--- src/rtl/flag_sequencer_pkg.sv ---
`default_nettype none
// ============================================================================
//  Module   : flag_sequencer_pkg
//  Brief    : Shared constants, state/direction encodings and index helpers
//             for the pride-flag sequencer.
//  Revision : 1.0  initial release
// ============================================================================
package flag_sequencer_pkg;

    localparam int H_ACTIVE   = 640;
    localparam int V_ACTIVE   = 480;
    localparam int FLAG_IDX_W = 4;

    typedef enum logic [0:0] {
        ST_IDLE = 1'b0,
        ST_WIPE = 1'b1
    } seq_state_e;

    typedef enum logic [0:0] {
        DIR_NEXT = 1'b0,
        DIR_PREV = 1'b1
    } seq_dir_e;

    function automatic logic [FLAG_IDX_W-1:0] flag_wrap_inc(
        input logic [FLAG_IDX_W-1:0] idx,
        input int                    num_flags
    );
        return (idx == FLAG_IDX_W'(num_flags - 1)) ? '0 : idx + 1'b1;
    endfunction

    function automatic logic [FLAG_IDX_W-1:0] flag_wrap_dec(
        input logic [FLAG_IDX_W-1:0] idx,
        input int                    num_flags
    );
        return (idx == '0) ? FLAG_IDX_W'(num_flags - 1) : idx - 1'b1;
    endfunction

    function automatic logic [FLAG_IDX_W-1:0] flag_step(
        input logic [FLAG_IDX_W-1:0] idx,
        input seq_dir_e              dir,
        input int                    num_flags
    );
        return (dir == DIR_NEXT) ? flag_wrap_inc(idx, num_flags)
                                 : flag_wrap_dec(idx, num_flags);
    endfunction

endpackage
`default_nettype wire

--- src/rtl/flag_seq_debounce.sv ---
`default_nettype none
// ============================================================================
//  Module   : flag_seq_debounce
//  Brief    : Frame-sampled button debouncer; emits a one-cycle pulse on the
//             frame_start where the debounced level rises.
//  Revision : 1.0  initial release
// ============================================================================
module flag_seq_debounce
    import flag_sequencer_pkg::*;
#(
    parameter int DEBOUNCE_FRAMES = 4
) (
    input  logic clk,
    input  logic reset,
    input  logic i_frame_start,
    input  logic i_btn_raw,
    output logic o_rise
);

    localparam int                 c_cnt_w    = (DEBOUNCE_FRAMES > 1) ? $clog2(DEBOUNCE_FRAMES) : 1;
    localparam logic [c_cnt_w-1:0] c_cnt_last = c_cnt_w'(DEBOUNCE_FRAMES - 1);

    logic               r_sync1;
    logic               r_sync2;
    logic               r_level;
    logic [c_cnt_w-1:0] r_cnt;
    logic               w_differs;
    logic               w_settle;

    // r_cnt counts prior consecutive samples that disagree with r_level
    assign w_differs = r_sync2 ^ r_level;
    assign w_settle  = i_frame_start && w_differs && (r_cnt == c_cnt_last);
    assign o_rise    = w_settle && r_sync2;

    always_ff @(posedge clk) begin
        if (reset) begin
            r_sync1 <= 1'b0;
            r_sync2 <= 1'b0;
            r_level <= 1'b0;
            r_cnt   <= '0;
        end else begin
            r_sync1 <= i_btn_raw;
            r_sync2 <= r_sync1;
            if (i_frame_start) begin
                if (!w_differs) begin
                    r_cnt <= '0;
                end else if (w_settle) begin
                    r_level <= r_sync2;
                    r_cnt   <= '0;
                end else begin
                    r_cnt <= r_cnt + 1'b1;
                end
            end
        end
    end

endmodule
`default_nettype wire

--- src/rtl/flag_sequencer.sv ---
`default_nettype none
// ============================================================================
//  Module   : flag_sequencer
//  Brief    : Selects the displayed pride flag and wipes between flags one
//             step per frame. Optional WIPE_DITHER_EN adds a checkerboard edge.
//  Revision : 1.0  initial release
// ============================================================================
module flag_sequencer
    import flag_sequencer_pkg::*;
#(
    parameter int NUM_FLAGS       = 16,
    parameter int HOLD_FRAMES     = 256,
    parameter int WIPE_STEP       = 16,
    parameter int DEBOUNCE_FRAMES = 4
) (
    input  logic                  clk,
    input  logic                  reset,
    input  logic                  frame_start,
    input  logic [9:0]            pix_x,
    input  logic [9:0]            pix_y,
    input  logic                  btn_next,
    input  logic                  btn_prev,
    input  logic                  auto_en,
    output logic [FLAG_IDX_W-1:0] flag_cur,
    output logic [FLAG_IDX_W-1:0] flag_nxt,
    output logic                  show_nxt,
    output logic                  busy
);

    localparam int                  c_hold_w    = (HOLD_FRAMES > 1) ? $clog2(HOLD_FRAMES) : 1;
    localparam logic [c_hold_w-1:0] c_hold_last = c_hold_w'(HOLD_FRAMES - 1);
    localparam logic [10:0]         c_step      = 11'(WIPE_STEP);
    localparam logic [10:0]         c_h_active  = 11'(H_ACTIVE);

    seq_state_e            r_state,    w_state_nxt;
    logic [FLAG_IDX_W-1:0] r_flag_cur, w_flag_cur_nxt;
    logic [FLAG_IDX_W-1:0] r_flag_nxt, w_flag_nxt_nxt;
    logic [9:0]            r_wipe_pos, w_wipe_pos_nxt;
    logic [c_hold_w-1:0]   r_hold_cnt, w_hold_cnt_nxt;
    logic                  r_pending,  w_pending_nxt;
    seq_dir_e              r_pend_dir, w_pend_dir_nxt;

    logic                  w_req_next;
    logic                  w_req_prev;
    logic                  w_req_man;
    seq_dir_e              w_req_dir;
    logic [10:0]           w_wipe_sum;
    logic                  w_start;
    seq_dir_e              w_start_dir;
    logic [FLAG_IDX_W-1:0] w_start_base;

    flag_seq_debounce #(.DEBOUNCE_FRAMES(DEBOUNCE_FRAMES)) u_deb_next (
        .clk           (clk),
        .reset         (reset),
        .i_frame_start (frame_start),
        .i_btn_raw     (btn_next),
        .o_rise        (w_req_next)
    );

    flag_seq_debounce #(.DEBOUNCE_FRAMES(DEBOUNCE_FRAMES)) u_deb_prev (
        .clk           (clk),
        .reset         (reset),
        .i_frame_start (frame_start),
        .i_btn_raw     (btn_prev),
        .o_rise        (w_req_prev)
    );

    assign w_req_man  = w_req_next || w_req_prev;
    assign w_req_dir  = w_req_next ? DIR_NEXT : DIR_PREV;
    assign w_wipe_sum = {1'b0, r_wipe_pos} + c_step;

    always_ff @(posedge clk) begin
        if (reset) begin
            r_state    <= ST_IDLE;
            r_flag_cur <= '0;
            r_flag_nxt <= '0;
            r_wipe_pos <= '0;
            r_hold_cnt <= '0;
            r_pending  <= 1'b0;
            r_pend_dir <= DIR_NEXT;
        end else begin
            r_state    <= w_state_nxt;
            r_flag_cur <= w_flag_cur_nxt;
            r_flag_nxt <= w_flag_nxt_nxt;
            r_wipe_pos <= w_wipe_pos_nxt;
            r_hold_cnt <= w_hold_cnt_nxt;
            r_pending  <= w_pending_nxt;
            r_pend_dir <= w_pend_dir_nxt;
        end
    end

    always_comb begin
        w_state_nxt    = r_state;
        w_flag_cur_nxt = r_flag_cur;
        w_flag_nxt_nxt = r_flag_nxt;
        w_wipe_pos_nxt = r_wipe_pos;
        w_hold_cnt_nxt = r_hold_cnt;
        w_pending_nxt  = r_pending;
        w_pend_dir_nxt = r_pend_dir;
        w_start        = 1'b0;
        w_start_dir    = DIR_NEXT;
        w_start_base   = r_flag_cur;

        if (frame_start) begin
            case (r_state)
                ST_IDLE: begin
                    // A fresh button press overrides any queued request
                    if (w_req_man) begin
                        w_start       = 1'b1;
                        w_start_dir   = w_req_dir;
                        w_start_base  = r_flag_cur;
                        w_pending_nxt = 1'b0;
                    end else if (r_pending) begin
                        w_start       = 1'b1;
                        w_start_dir   = r_pend_dir;
                        w_start_base  = r_flag_nxt;
                        w_pending_nxt = 1'b0;
                    end else if (auto_en) begin
                        if (r_hold_cnt == c_hold_last) begin
                            w_start      = 1'b1;
                            w_start_dir  = DIR_NEXT;
                            w_start_base = r_flag_cur;
                        end else begin
                            w_hold_cnt_nxt = r_hold_cnt + 1'b1;
                        end
                    end else begin
                        w_hold_cnt_nxt = '0;
                    end
                end
                ST_WIPE: begin
                    if (w_req_man) begin
                        w_pending_nxt  = 1'b1;
                        w_pend_dir_nxt = w_req_dir;
                    end
                    if (w_wipe_sum >= c_h_active) begin
                        w_flag_cur_nxt = r_flag_nxt;
                        w_wipe_pos_nxt = '0;
                        w_state_nxt    = ST_IDLE;
                    end else begin
                        w_wipe_pos_nxt = w_wipe_sum[9:0];
                    end
                end
                default: w_state_nxt = ST_IDLE;
            endcase
        end

        if (w_start) begin
            w_flag_nxt_nxt = flag_step(w_start_base, w_start_dir, NUM_FLAGS);
            w_hold_cnt_nxt = '0;
            w_wipe_pos_nxt = '0;
            w_state_nxt    = ST_WIPE;
        end
    end

    logic w_in_wipe;
    logic w_hard;
    logic w_dither;
    logic w_unused_pix_y;

    assign w_in_wipe = (r_state == ST_WIPE);
    assign w_hard    = (pix_x < r_wipe_pos);

`ifdef WIPE_DITHER_EN
    logic [10:0] w_edge_end;
    assign w_edge_end     = {1'b0, r_wipe_pos} + 11'd8;
    assign w_dither       = !w_hard && ({1'b0, pix_x} < w_edge_end) && (pix_x[0] ^ pix_y[0]);
    assign w_unused_pix_y = ^pix_y[9:1];
`else
    assign w_dither       = 1'b0;
    assign w_unused_pix_y = ^pix_y;
`endif

    assign show_nxt = w_in_wipe && (w_hard || w_dither);
    assign busy     = w_in_wipe;
    assign flag_cur = r_flag_cur;
    assign flag_nxt = r_flag_nxt;

endmodule
`default_nettype wire

--- config.mk ---
export PLATFORM = asap7
export DESIGN_NAME = flag_sequencer
export DESIGN_NICKNAME = d
export VERILOG_FILES = /design/src/rtl/flag_sequencer_pkg.sv /design/src/rtl/flag_seq_debounce.sv /design/src/rtl/flag_sequencer.sv
export SDC_FILE = /design/constraint.sdc
export NUM_CORES = 1
export LEC_CHECK = 0
export BUFFER_PORTS_ARGS = -buffer_cell BUFx2_ASAP7_75t_R
export CELL_PAD_IN_SITES_DETAIL_PLACEMENT = 1
export CELL_PAD_IN_SITES_GLOBAL_PLACEMENT = 2
export CORE_MARGIN = 1
export CORE_UTILIZATION = 33
export CORNER = WC
export DETAILED_ROUTE_END_ITERATION = 8
export PLACE_DENSITY_LB_ADDON = 0.15
export SYNTH_ARGS = -nofsm -noshare
export SYNTH_HDL_FRONTEND = slang
export SYNTH_SLANG_ARGS = --single-unit
export TNS_END_PERCENT = 1
--- constraint.sdc ---
# times in ps, capacitances in fF
create_clock -name clk -period 415 [get_ports clk]
set_clock_uncertainty 15 [all_clocks]
set_input_delay 83 -clock clk [delete_from_list [all_inputs] [get_ports clk]]
set_output_delay 83 -clock clk [all_outputs]
set_load 5 [all_outputs]
* Word level (Yosys, flattened, before mapping)
Cells that the tools add are included.
** Cells by class
- Add/subtract/negate cells :: 6
- Order comparisons :: 2
- Equal/unequal tests :: 6
- Mux-type cells :: 31
- Bitwise operators :: 5
- Reduce and logical (&&, ||, !) cells :: 18
** Operators by type and width (number)
- $mux W4 :: 7
- $mux W1 :: 16
- $mux W8 :: 2
- $reduce_and A3 Y1 :: 4
- $add A10 B5 Y11 const B :: 1
- $ge A11 B10 Y1 const B :: 1
- $lt A10 B10 Y1 :: 1
- $mux W10 :: 1
- $add A8 B1 Y8 const B :: 1
- $eq A8 B8 Y1 const B :: 1
- $mux W2 :: 4
- $logic_and A1 B1 Y1 :: 7
- $reduce_and A5 Y1 :: 1
- $add A2 B1 Y2 const B :: 2
- $add A4 B1 Y4 const B :: 1
- $eq A2 B2 Y1 const B :: 2
- $eq A4 B4 Y1 const B :: 1
- $logic_not A4 Y1 :: 1
- $reduce_and A2 Y1 :: 2
- $sub A4 B1 Y4 const B :: 1
- $not A1 Y1 :: 3
- $ne A2 B1 Y1 const B :: 1
- $ne A2 B2 Y1 const B :: 1
- $pmux W1 S2 :: 1
- other kinds (4) :: 5
** Storage, ports and cells
- Flip-flop bits (word level) :: 39
- Bits of input ports :: 26
- Output and inout bits :: 10
- Word-level logic and storage cells :: 83

* Depth between registers and ports, before layout
Gate-level depths: netlist of run 1.
- Depth after elaboration :: 11
- Mapped depth :: 8
- Depth with buffers taken out :: 6

* By module
Synthesis of run 1 repeated with hierarchy kept, for this count alone.
** Second synthesis, totals
- Cells, all modules :: 241
- Area total of the unflattened synthesis :: 30.414 sq um
** By module, submodules not included
- flag_sequencer :: instances 1, cells an instance 189, area each 23.620 sq um, seq. area each 7.290 sq um
- flag_seq_debounce :: instances 2, cells an instance 26, area each 3.397 sq um, seq. area each 1.458 sq um

* Worst setup path before layout of run 1
No wires, ideal clock.
- Kind :: flip-flop to flip-flop
- Start point :: register r_hold_cnt[2]
- End point :: register r_flag_nxt[3] (netlist: flag_nxt[3])
- Setup time :: 29.4 ps
- Arrival :: 422.0 ps
- Data required time :: 370.6 ps
- Slack :: -51.4 ps
- Cell stages (with the launch flop) :: 7
- Buffers on the path :: 0
- Clock period less this slack :: 466.4 ps
- Path through :: DFFHQNx1 -> OR4x1 -> OR5x1 -> AND4x2 -> OR5x2 -> AOI221x1 -> AO221x2
** Between the ends
- Longest elaborated chain between the ends :: 7
** RTL lines
- from (decl) :: line flag_sequencer.sv:39 : logic [c_hold_w-1:0] r_hold_cnt, w_hold_cnt_nxt;
- from (signal assigned) :: line flag_sequencer.sv:86 : r_hold_cnt <= w_hold_cnt_nxt;
- $eq A8 B8 Y1 :: line flag_sequencer.sv:119 : if (r_hold_cnt == c_hold_last) begin
- $mux W1 :: line flag_sequencer.sv:119
- $mux W1 :: line flag_sequencer.sv:118 : end else if (auto_en) begin
- $mux W1 :: line flag_sequencer.sv:113 : end else if (r_pending) begin
- $mux W1 :: line flag_sequencer.sv:108 : if (w_req_man) begin
- $mux W1 :: line flag_sequencer.sv:105 : case (r_state)
- $mux W1 :: line flag_sequencer.sv:104 : if (frame_start) begin
- to (signal assigned) :: line flag_sequencer.sv:84 : r_flag_nxt <= w_flag_nxt_nxt;
- to (decl) :: line flag_sequencer.sv:37 : logic [FLAG_IDX_W-1:0] r_flag_nxt, w_flag_nxt_nxt;
No other way between the ends.
A chain may end at the register's enable or synchronous reset.

* Worst setup path after layout of run 1
- Start point :: register r_wipe_pos[5]
- End point :: output port show_nxt
** Between the ends
- Longest elaborated chain between the ends :: 2
** RTL lines
- from (decl) :: line flag_sequencer.sv:38 : logic [9:0] r_wipe_pos, w_wipe_pos_nxt;
- from (signal assigned) :: line flag_sequencer.sv:85 : r_wipe_pos <= w_wipe_pos_nxt;
- $lt A10 B10 Y1 :: line flag_sequencer.sv:161 : assign w_hard = (pix_x < r_wipe_pos);
- $logic_and A1 B1 Y1 :: line flag_sequencer.sv:173 : assign show_nxt = w_in_wipe && (w_hard || w_dither);
- to (decl) :: line flag_sequencer.sv:26 : output logic show_nxt,
No other way between the ends.

==> run metrics, run 1 <==
Max clock buf depth 2; Worst-path clk slew approximately 52 ps; H-tree depth 2; first-pass GRT wire length slightly above 1 mm; Crit Path Class flip-flop to output pin; Final Max Tran Viols 0; core area ~90 µm²; Max Clk Rate about 2000 MHz; Clock power frac 33.9%; placed instance area approximately 36 µm²; Tcrit/Tclk final 121.0%; flop2flop setup slack -36 ps; Pint between 100 and 150 µW; CP Data Required Time ~320 ps; # DRC 0; Design Area, Final between 30 and 40 µm²; max layer used M5; gr usage total slightly below 6%; post-synth top area share 33.57%; Antenna Nets Post-Route 0; Critical Path Source r_wipe_pos[5]; Syn Std Cell Area 30.40 µm²; DP HPWL 498.4 µm; initial core utilization 33.66%; run status complete, but fails checks; Reg power frac between 50% and 60%; RSZ-0062 raised after global routing yes; switching share of power a little under a quarter; share of cells above drive strength 1 48.81%; Clk Latency, worst-skew pair 77 ps; worst r2r dst flag_nxt[3]; clock sinks 35; Worst-Margin Slew between 90 and 100 ps; fin util between 40% and 50%; most common cell after layout, fill and taps aside BUFx2; Ys Warns 1; slew margin rel. a little under three quarters; Routed WL 617 µm; Setup crit start kind flip-flop; largest net degree at the start of global routing 11; ranking of synthesized cells by area DFFHQNx1 34%, NOR2x1 5.5%, OA211x2 5.0%, AND3x1 3.7%, BUFx2 3.6%; Routed M3 length approximately 300 µm; hold-fix buffers at CTS 0; worst hold path type input pin to flip-flop; CTS tree done; drt first pass iters 3; Synth-to-Final Area Change 21.78%; Setup Viol. Count Final 16; floorplan row count 35; library cells used by synthesis 41; Gate power share 9.1%; port bufs 21; register area share after synthesis 33.57%; ANT cells 0; CP Max Fanout 3; clk root buf BUFx2; WL M2 275 µm; via/cell ratio 6.137; Arr. time, crit path 404 ps; gp weighted congestion 0.5312; post-DR wirelength/cell between 1.5 and 2 µm; power per cell area about 3800 mW/mm²; Die Wd ~12 µm; Vias between 2000 and 2500; crit path capture type output pin; Hold Vio Cnt, Final 0; Final WS setup -87.17 ps; TritonCTS buffer count 5; worst flop-to-flop path startpoint r_hold_cnt[3]; Yosys top cell by area DFFHQNx1; Max IR drop VDD ~1.2 mV; Setup crit end show_nxt; vias in the first global route about 2200; Synth Instances approximately 240; Reg2Reg Depth 6; violated checks negative setup slack; # IOs 36; total leakage power just over 0.5 µW; Layout Nets 321; most frequent cells in the layout 66 x BUFx2, 35 x DFFHQNx1, 25 x INVx1, 19 x NOR2x1; MaxCap Viol Count 0; DR iter-0 viols 22; Syn Area/Cell about 0.13 µm²; pre-CTS WS -62.33 ps; die area 134.5 µm²; FF+latch count, synth 35; die height roughly 12 µm; post-synthesis async set-or-reset flop share 0%; grt ovf 0; syn_nets roughly 260; Synth Flop Type DFFHQNx1; NetSw 33.29 µW; Period minus WS final 502.2 ps; M4 WL between 20 and 30 µm
-- power by group through the flow --
stage | Clock (µW) | Sequential, µW | Combinational, µW
after global placement | 0 | 82.8 | 12.7
final | 47.2 | 79.3 | 12.6
after detailed placement | 0 | 82.8 | 12.7
after global routing | 51.1 | 79.5 | 13.4
after floorplan | 0 | 83.1 | 7.44
after CTS | 48.6 | 79.4 | 12.8
-- per-layer routing --
layer / vias to the layer above / track usage (%)
M7: - / 0
M5: 0 / 1.439
M6: 0 / 0
M2: 1227 / 13.61
M1: 943 / -
M4: 15 / 1.567
M3: 55 / 12.12
-- per-stage QoR --
stage / cells / hold WS, ps / power [µW] / setup TNS, ps
floorplan: 237 / 56.70 / 90.55 / -350.9
global placement: 358 / 57.09 / 95.44 / -582.5
detailed placement: 358 / 57.69 / 95.48 / -603.9
CTS: 365 / 8.948 / 140.8 / -459.9
global route: 365 / 3.647 / 144.0 / -663.8
finish: 365 / 11.57 / 139.2 / -386.3
-- sequential cells by signal (all words and copies together), names as in the netlist, 2 cells and up --
register / cells
u_deb_next.r_cnt: 2
flag_cur: 4
flag_nxt: 4
r_wipe_pos: 6
r_hold_cnt: 8
u_deb_prev.r_cnt: 2
-- kinds of logic after synthesis --
group,Yosys count,share of synthesized area (%)
xor gates and xnor gates,6,3.165
and+or+nand+nor,90,28.39
AOI/OAI and AO/OA,57,24.32
DFF,35,33.57
buffers and inverters,47,9.688
adders and majority gates,2,0.8633
-- how the worst min path moves through the flow --
| stage | startpoint | depth (start not counted) | slack (ps) | endpoint |
|---|---|---|---|---|
| 6_report | btn_next | 2 | 12 | u_deb_next.r_sync1 |
| 5_1_grt | btn_prev | 2 | 4 | u_deb_prev.r_sync1 |
| 4_1_cts | btn_next | 2 | 9 | u_deb_next.r_sync1 |
| 3_5_place_dp | u_deb_prev.r_sync1 | 1 | 58 | u_deb_prev.r_sync2 |
| 3_3_place_gp | u_deb_prev.r_sync1 | 1 | 57 | u_deb_prev.r_sync2 |
| 2_1_floorplan | u_deb_next.r_sync1 | 1 | 57 | u_deb_next.r_sync2 |
-- timing repair --
item / 4_1_cts / 5_1_grt
endpoints found under the setup margin: 18 / 22
pin swaps: 7 / 0
setup buffers: 0 / 0
gates resized for setup: 2 / 4
-- synthesized netlist by cell type, drive strengths merged (5+ instances only) --
library cell  number
BUF               20
AND3              13
AO21               8
AOI21              7
AND2              12
AND4               8
NOR2              19
NAND2              9
OA21               7
OR3                8
OR2                8
OA211             13
OR5                5
INV               27
DFFHQN            35
-- worst max-delay path, stage by stage, from the launching register on --
cell and delay, ps:
DFFHQNx1 95, OA22x2 47, OAI22x1 22, AOI21x1 21
MAJx2 45, MAJx2 44, NOR2x1 16, BUFx3 35
-- final cells by class --
class | count | area (µm²)
inverters | 27 | 1.210
repair buffers | 71 | 5.438
fillers | 603 | 53.30
clock buffers | 7 | 0.6853
well taps | 70 | 2.041
multi-input cells | 155 | 17.44
flip-flops and latches | 35 | 10.21
(Power assumes the default switching activity.)
==> run 2, diff against run 1 <==
--- a/config.mk
+++ b/config.mk
@@ -5,7 +5,7 @@
 export SDC_FILE = /design/constraint.sdc
 export NUM_CORES = 1
 export LEC_CHECK = 0
-export BUFFER_PORTS_ARGS = -buffer_cell BUFx2_ASAP7_75t_R
+export BUFFER_PORTS_ARGS = -buffer_cell BUFx4_ASAP7_75t_R
 export CELL_PAD_IN_SITES_DETAIL_PLACEMENT = 1
 export CELL_PAD_IN_SITES_GLOBAL_PLACEMENT = 2
 export CORE_MARGIN = 1
==> run 2 against run 1 <==
  * The run still ends with negative setup slack unresolved
  * Via count up 2.0%
  * Die area did not move
  * Cell count grew 1.1%
  * Setup slack worse by 0.38 ps
  * Count of clock-buffer cells in the layout is 1 higher
  * Largest power group unchanged
==> run metrics, run 2 (synthesis gave the netlist of run 1 again) <==
run status complete, but fails checks; violated checks negative setup slack; max FFs per register 8 (unchanged); crit path capture type output pin; DP HPWL 479.1 µm (-3.9%); largest net degree at the start of global routing 11 (unchanged); Routed WL 610 µm (-1.1%); port bufs 21 (unchanged); Setup crit start kind flip-flop; power per cell area 3725 mW/mm² (-0.92%); share of cells above drive strength 1 48.83% (about the same); Setup Viol. Count Final 20 (+4); post-DR wirelength/cell 1.653 µm (-2.2%); die height 11.60 µm (unchanged); Antenna Nets Post-Route 0 (unchanged); Final WS setup -87.54 ps (-0.3773 ps); core area 90.32 µm² (unchanged); Layout Nets 324 (+0.93%); CP Data Required Time 317 ps (about the same); Clk Latency, worst-skew pair 80 ps (+3 ps); Layout Cells excl Fill 369 (+1.1%); Die Wd 11.60 µm (unchanged); total leakage power 0.5423 µW (+6.9%); gr usage total 5.781% (-0.14 points); gp weighted congestion 0.5309 (about the same); drt first pass iters 2 (-1); Max clock buf depth 2 (unchanged); # IOs 36 (unchanged); die area 134.5 µm² (unchanged); initial core utilization 33.66% (unchanged); RSZ-0062 raised after global routing yes; MaxCap Viol Count 0 (unchanged); most frequent cells in the layout 51 x BUFx2, 35 x DFFHQNx1, 25 x INVx1, 20 x BUFx4, 19 x NOR2x1; Vias 2284 (+2.0%); worst hold path type input pin to flip-flop; TritonCTS buffer count 5 (unchanged); CTS tree done; Worst-path clk slew 56 ps (+4 ps); vias in the first global route 2199 (-1.7%); largest registers r_hold_cnt: 8 flops, r_wipe_pos: 6 flops; H-tree depth 2 (unchanged); clk root buf BUFx2; clock sinks 35 (unchanged); hold-fix buffers at CTS 0 (unchanged); Final Max Tran Viols 0 (unchanged); DR iter-0 viols 32 (+45%); Hold Vio Cnt, Final 0 (unchanged); Tcrit/Tclk final 121.1% (about the same); Arr. time, crit path 405 ps (about the same); most common cell after layout, fill and taps aside BUFx2; Max IR drop VDD 1.097 mV (-4.6%); grt ovf 0 (unchanged); # DRC 0 (unchanged); ANT cells 0 (unchanged); Synth-to-Final Area Change 24.27%; CP Max Fanout 3 (unchanged); via/cell ratio 6.190 (+0.86%); Worst-Margin Slew 93.54 ps (+1.348 ps); dpl cells 360 (+0.56%); Top reg by flops r_hold_cnt; Crit Path Class flip-flop to output pin; slew margin rel. 70.77% (-0.42 points); pre-CTS WS -62.00 ps (+0.3315 ps); Period minus WS final 502.5 ps (+0.3773 ps); first-pass GRT wire length 1.003 mm (-2.7%); floorplan row count 35 (unchanged); Max Clk Rate 1990 MHz (about the same)
-- run 2: final timing paths --
| kind | slack (ps) | endpoint | startpoint | cells past startpoint |
|---|---|---|---|---|
| worst max register to register | -38 | flag_nxt[3] | r_hold_cnt[3] | 6 |
| worst max-delay path | -88 | show_nxt | r_wipe_pos[5] | 7 |
| worst min register to register | 57 | u_deb_next.r_sync2 | u_deb_next.r_sync1 | 1 |
| worst min-delay path | 20 | u_deb_prev.r_sync1 | btn_prev | 2 |
-- run 2: worst max-delay path, stage by stage, from the launching register on --
cell	delay (ps)
DFFHQNx1	95
OA22x2	47
OAI22x1	23
AOI21x1	20
MAJx2	45
MAJx2	44
NOR2x1	19
BUFx6f	30
-- run 2: routing by layer --
metal | track usage (%) | share of wire, % | vias to the layer above | wire (µm)
M6 | 0 | 0 | 0 | 0
M4 | 1.626 | 5.1 | 15 | 31
M5 | 1.622 | 2.3 | 0 | 14
M1 | - | - | 950 | -
M3 | 11.14 | 47 | 75 | 287
M7 | 0 | 0 | - | 0
M2 | 13.81 | 45 | 1244 | 276
-- run 2: where the power goes --
part	internal [µW]	switching, µW	leakage [µW]
Clock	21.1	26.9	0.0108
Sequential	78.8	0.515	0.0893
Combinational	6.35	6.48	0.442
-- run 2: layout make-up --
| type | instances | area (µm²) |
|---|---|---|
| multi-input combinational | 155 | 17.25 |
| tap | 70 | 2.041 |
| clock buffer | 8 | 0.7144 |
| timing repair buffer | 74 | 6.357 |
| inverter | 27 | 1.210 |
| sequential | 35 | 10.21 |
| fill | 582 | 52.55 |
-- run 2: metrics by stage --
step	total power (µW)	TNS [ps]	instance area [µm²]	hold slack (ps)	util [%]
after floorplan	90.55	-350.9	30.40	56.70	-
after global placement	96.11	-821.3	36.92	56.81	40.87
after detailed placement	96.15	-836.0	36.92	58.40	40.87
after CTS	142.2	-527.5	37.78	17.98	41.82
after global routing	145.8	-786.3	37.78	10.68	41.82
final	140.7	-442.7	37.78	19.62	41.82
-- run 2: timing repair --
action,4_1_cts,5_1_grt
resized for setup,4,0
setup endpoints to repair,19,25
pin swaps,5,2
setup buffers,1,0
==> run 3, diff against run 2 <==
--- a/config.mk
+++ b/config.mk
@@ -11,8 +11,11 @@
 export CORE_MARGIN = 1
 export CORE_UTILIZATION = 33
 export CORNER = WC
+export CTS_CLUSTER_DIAMETER = 5
 export DETAILED_ROUTE_END_ITERATION = 8
 export PLACE_DENSITY_LB_ADDON = 0.15
+export RECOVER_POWER = 100
+export SETUP_SLACK_MARGIN = 20.0
 export SYNTH_ARGS = -nofsm -noshare
 export SYNTH_HDL_FRONTEND = slang
 export SYNTH_SLANG_ARGS = --single-unit
==> run 3 against run 2 <==
  * The flow still finishes with violations (negative setup slack)
  * Sequential share of layout area up 0.052 points
  * Worst hold slack is essentially flat
  * Critical path depth stayed put
  * Fmax unchanged
  * Power barely moved
  * Clock power about the same
  * Via count up 0.18%
  * Non-clock buffer count stayed put
==> run metrics, run 3 (synthesis gave the netlist of run 1 again) <==
DP HPWL 479.1 µm (unchanged); TritonCTS buffer count 5 (unchanged); floorplan row count 35 (unchanged); Max IR drop VDD 1.097 mV (about the same); post-DR wirelength/cell 1.653 µm (unchanged); initial core utilization 33.66% (unchanged); die height 11.60 µm (unchanged); Most Frequent Cell on Critical Path MAJx2; max FFs per register 8 (unchanged); RSZ-0062 raised after global routing yes; core area 90.32 µm² (unchanged); Routed WL 610 µm (unchanged); crit path capture type output pin; Reg2Reg Depth 7 (+1); Crit Path Class flip-flop to output pin; CTS tree done; Antenna Nets Post-Route 0 (unchanged); CP delay by family, top flip-flops; worst hold path type input pin to flip-flop; # DRC 0 (unchanged); largest registers r_hold_cnt: 8 flops, r_wipe_pos: 6 flops; slew margin rel. 70.77% (unchanged); DR iter-0 viols 32 (unchanged); via/cell ratio 6.201 (+0.18%); Total Neg Setup Slack -627.9 ps (-185.2 ps); share of cells above drive strength 1 48.83% (unchanged); Die Wd 11.60 µm (unchanged); clk root buf BUFx2; drt first pass iters 2 (unchanged); CP max-delay cell DFFHQNx1; Max Clk Rate 1990 MHz (unchanged); Period minus WS final 502.5 ps (-0.0004000 ps); gr usage total 5.781% (unchanged); hold_sp btn_prev; die area 134.5 µm² (unchanged); Worst-Margin Slew 93.54 ps (unchanged); vias in the first global route 2202 (+0.14%); hold endpoint u_deb_prev.r_sync1; Max clock buf depth 2 (unchanged); Clk Latency, worst-skew pair 80 ps (about the same); CP bufs+invs 1 (unchanged); largest net degree at the start of global routing 11 (unchanged); Worst Hold Slack 19.62 ps (-0.0003000 ps); grt ovf 0 (unchanged); Final Max Tran Viols 0 (unchanged); CP Max Fanout 3 (unchanged); gp weighted congestion 0.5309 (unchanged); slowest stage delay, CP 95 ps (about the same); most frequent cells in the layout 52 x BUFx2, 35 x DFFHQNx1, 25 x INVx1, 20 x BUFx4, 19 x NOR2x1; Layout Nets 324 (unchanged); pre-CTS WS -62.00 ps (unchanged); violated checks negative setup slack; Top reg by flops r_hold_cnt; run status complete, but fails checks; Hold Vio Cnt, Final 0 (unchanged); Setup crit start kind flip-flop; Synth-to-Final Area Change 24.03%; crit-path cells OA22x2 > OAI22x1 > AOI21x1 > MAJx2 > MAJx2 > NOR2x1 > BUFx6f; port bufs 21 (unchanged); Worst-path clk slew 56 ps (about the same); Final WS setup -87.54 ps (+0.0004000 ps); # IOs 36 (unchanged); clock sinks 35 (unchanged); Tcrit/Tclk final 121.1% (about the same); fill cell count 583 (+0.17%); power per cell area 3732 mW/mm² (+0.18%); total leakage power 0.5392 µW (-0.57%); flop2flop setup slack -49 ps (-11 ps); CP Data Required Time 317 ps (about the same); worst r2r dst flag_nxt[3]; H-tree depth 2 (unchanged); MaxCap Viol Count 0 (unchanged); Setup Viol. Count Final 23 (+15%); Hold Path Stages 2 (unchanged); first-pass GRT wire length 1.003 mm (unchanged); worst flop-to-flop path startpoint u_deb_prev.r_cnt[1]; Vias 2288 (+0.18%); Arr. time, crit path 405 ps (about the same); most common cell after layout, fill and taps aside BUFx2; ANT cells 0 (unchanged)
[run 3: cell types whose count changed in the layout (fill, tap and decap cells not counted)]
cell and change:
BUFx2 +1, BUFx6f -1
[run 3: final cells by class]
cell class	instances	area (µm²)	share of cell area (%)
clock buffer	8	0.7144	1.895
inverter	27	1.210	3.210
multi-input combinational	155	17.25	45.75
sequential	35	10.21	27.07
tap	70	2.041	5.414
timing repair buffer	74	6.284	16.67
[run 3: where the power goes]
part           switching [µW]  internal [µW]  leakage (µW)
Clock                    26.9           21.1        0.0108
Sequential              0.515           78.8        0.0893
Combinational            6.48           6.35         0.439
[run 3: through the flow]
stage	power, µW	cell area (µm²)	std cells	util (%)
final	140.7	37.70	369	41.74
after CTS	142.2	37.78	369	41.82
after global routing	145.7	37.70	369	41.74
after detailed placement	96.15	36.92	360	40.87
after floorplan	90.55	30.40	237	-
after global placement	96.11	36.92	360	40.87
[run 3: worst register-to-register path, stage delays in order, from the launching register on]
cell and delay [ps]:
DFFHQNx1 97, OR5x1 77, BUFx2 52, BUFx6f 39, AO31x2 37, AOI22x1 38
AO22x1 41, AO221x2 45
[run 3: routing by layer]
metal,wire length (µm),up-vias,GRT usage (%)
M1,-,950,-
M2,277,1246,13.81
M3,286,77,11.14
M4,32,15,1.626
M5,14,0,1.622
M6,0,0,0
M7,0,-,0
[run 3: repair_timing]
item | CTS | global route
pin swaps | 6 | 1
gates resized for setup | 4 | 0
setup buffers | 1 | 0
setup endpoints to repair | 23 | 25
hold buffers | 0 | 0
[run 3: worst max-delay path by stage]
stage               cells past startpoint             to  slack, ps     startpoint
floorplan                               7  r_wipe_pos[8]        -41  r_hold_cnt[2]
finish                                  7       show_nxt        -88  r_wipe_pos[5]
global route                            7       show_nxt       -105  r_wipe_pos[5]
CTS                                     7       show_nxt        -91  r_wipe_pos[5]
detailed placement                      9    flag_nxt[3]        -62    frame_start
global placement                        9    flag_nxt[3]        -62    frame_start
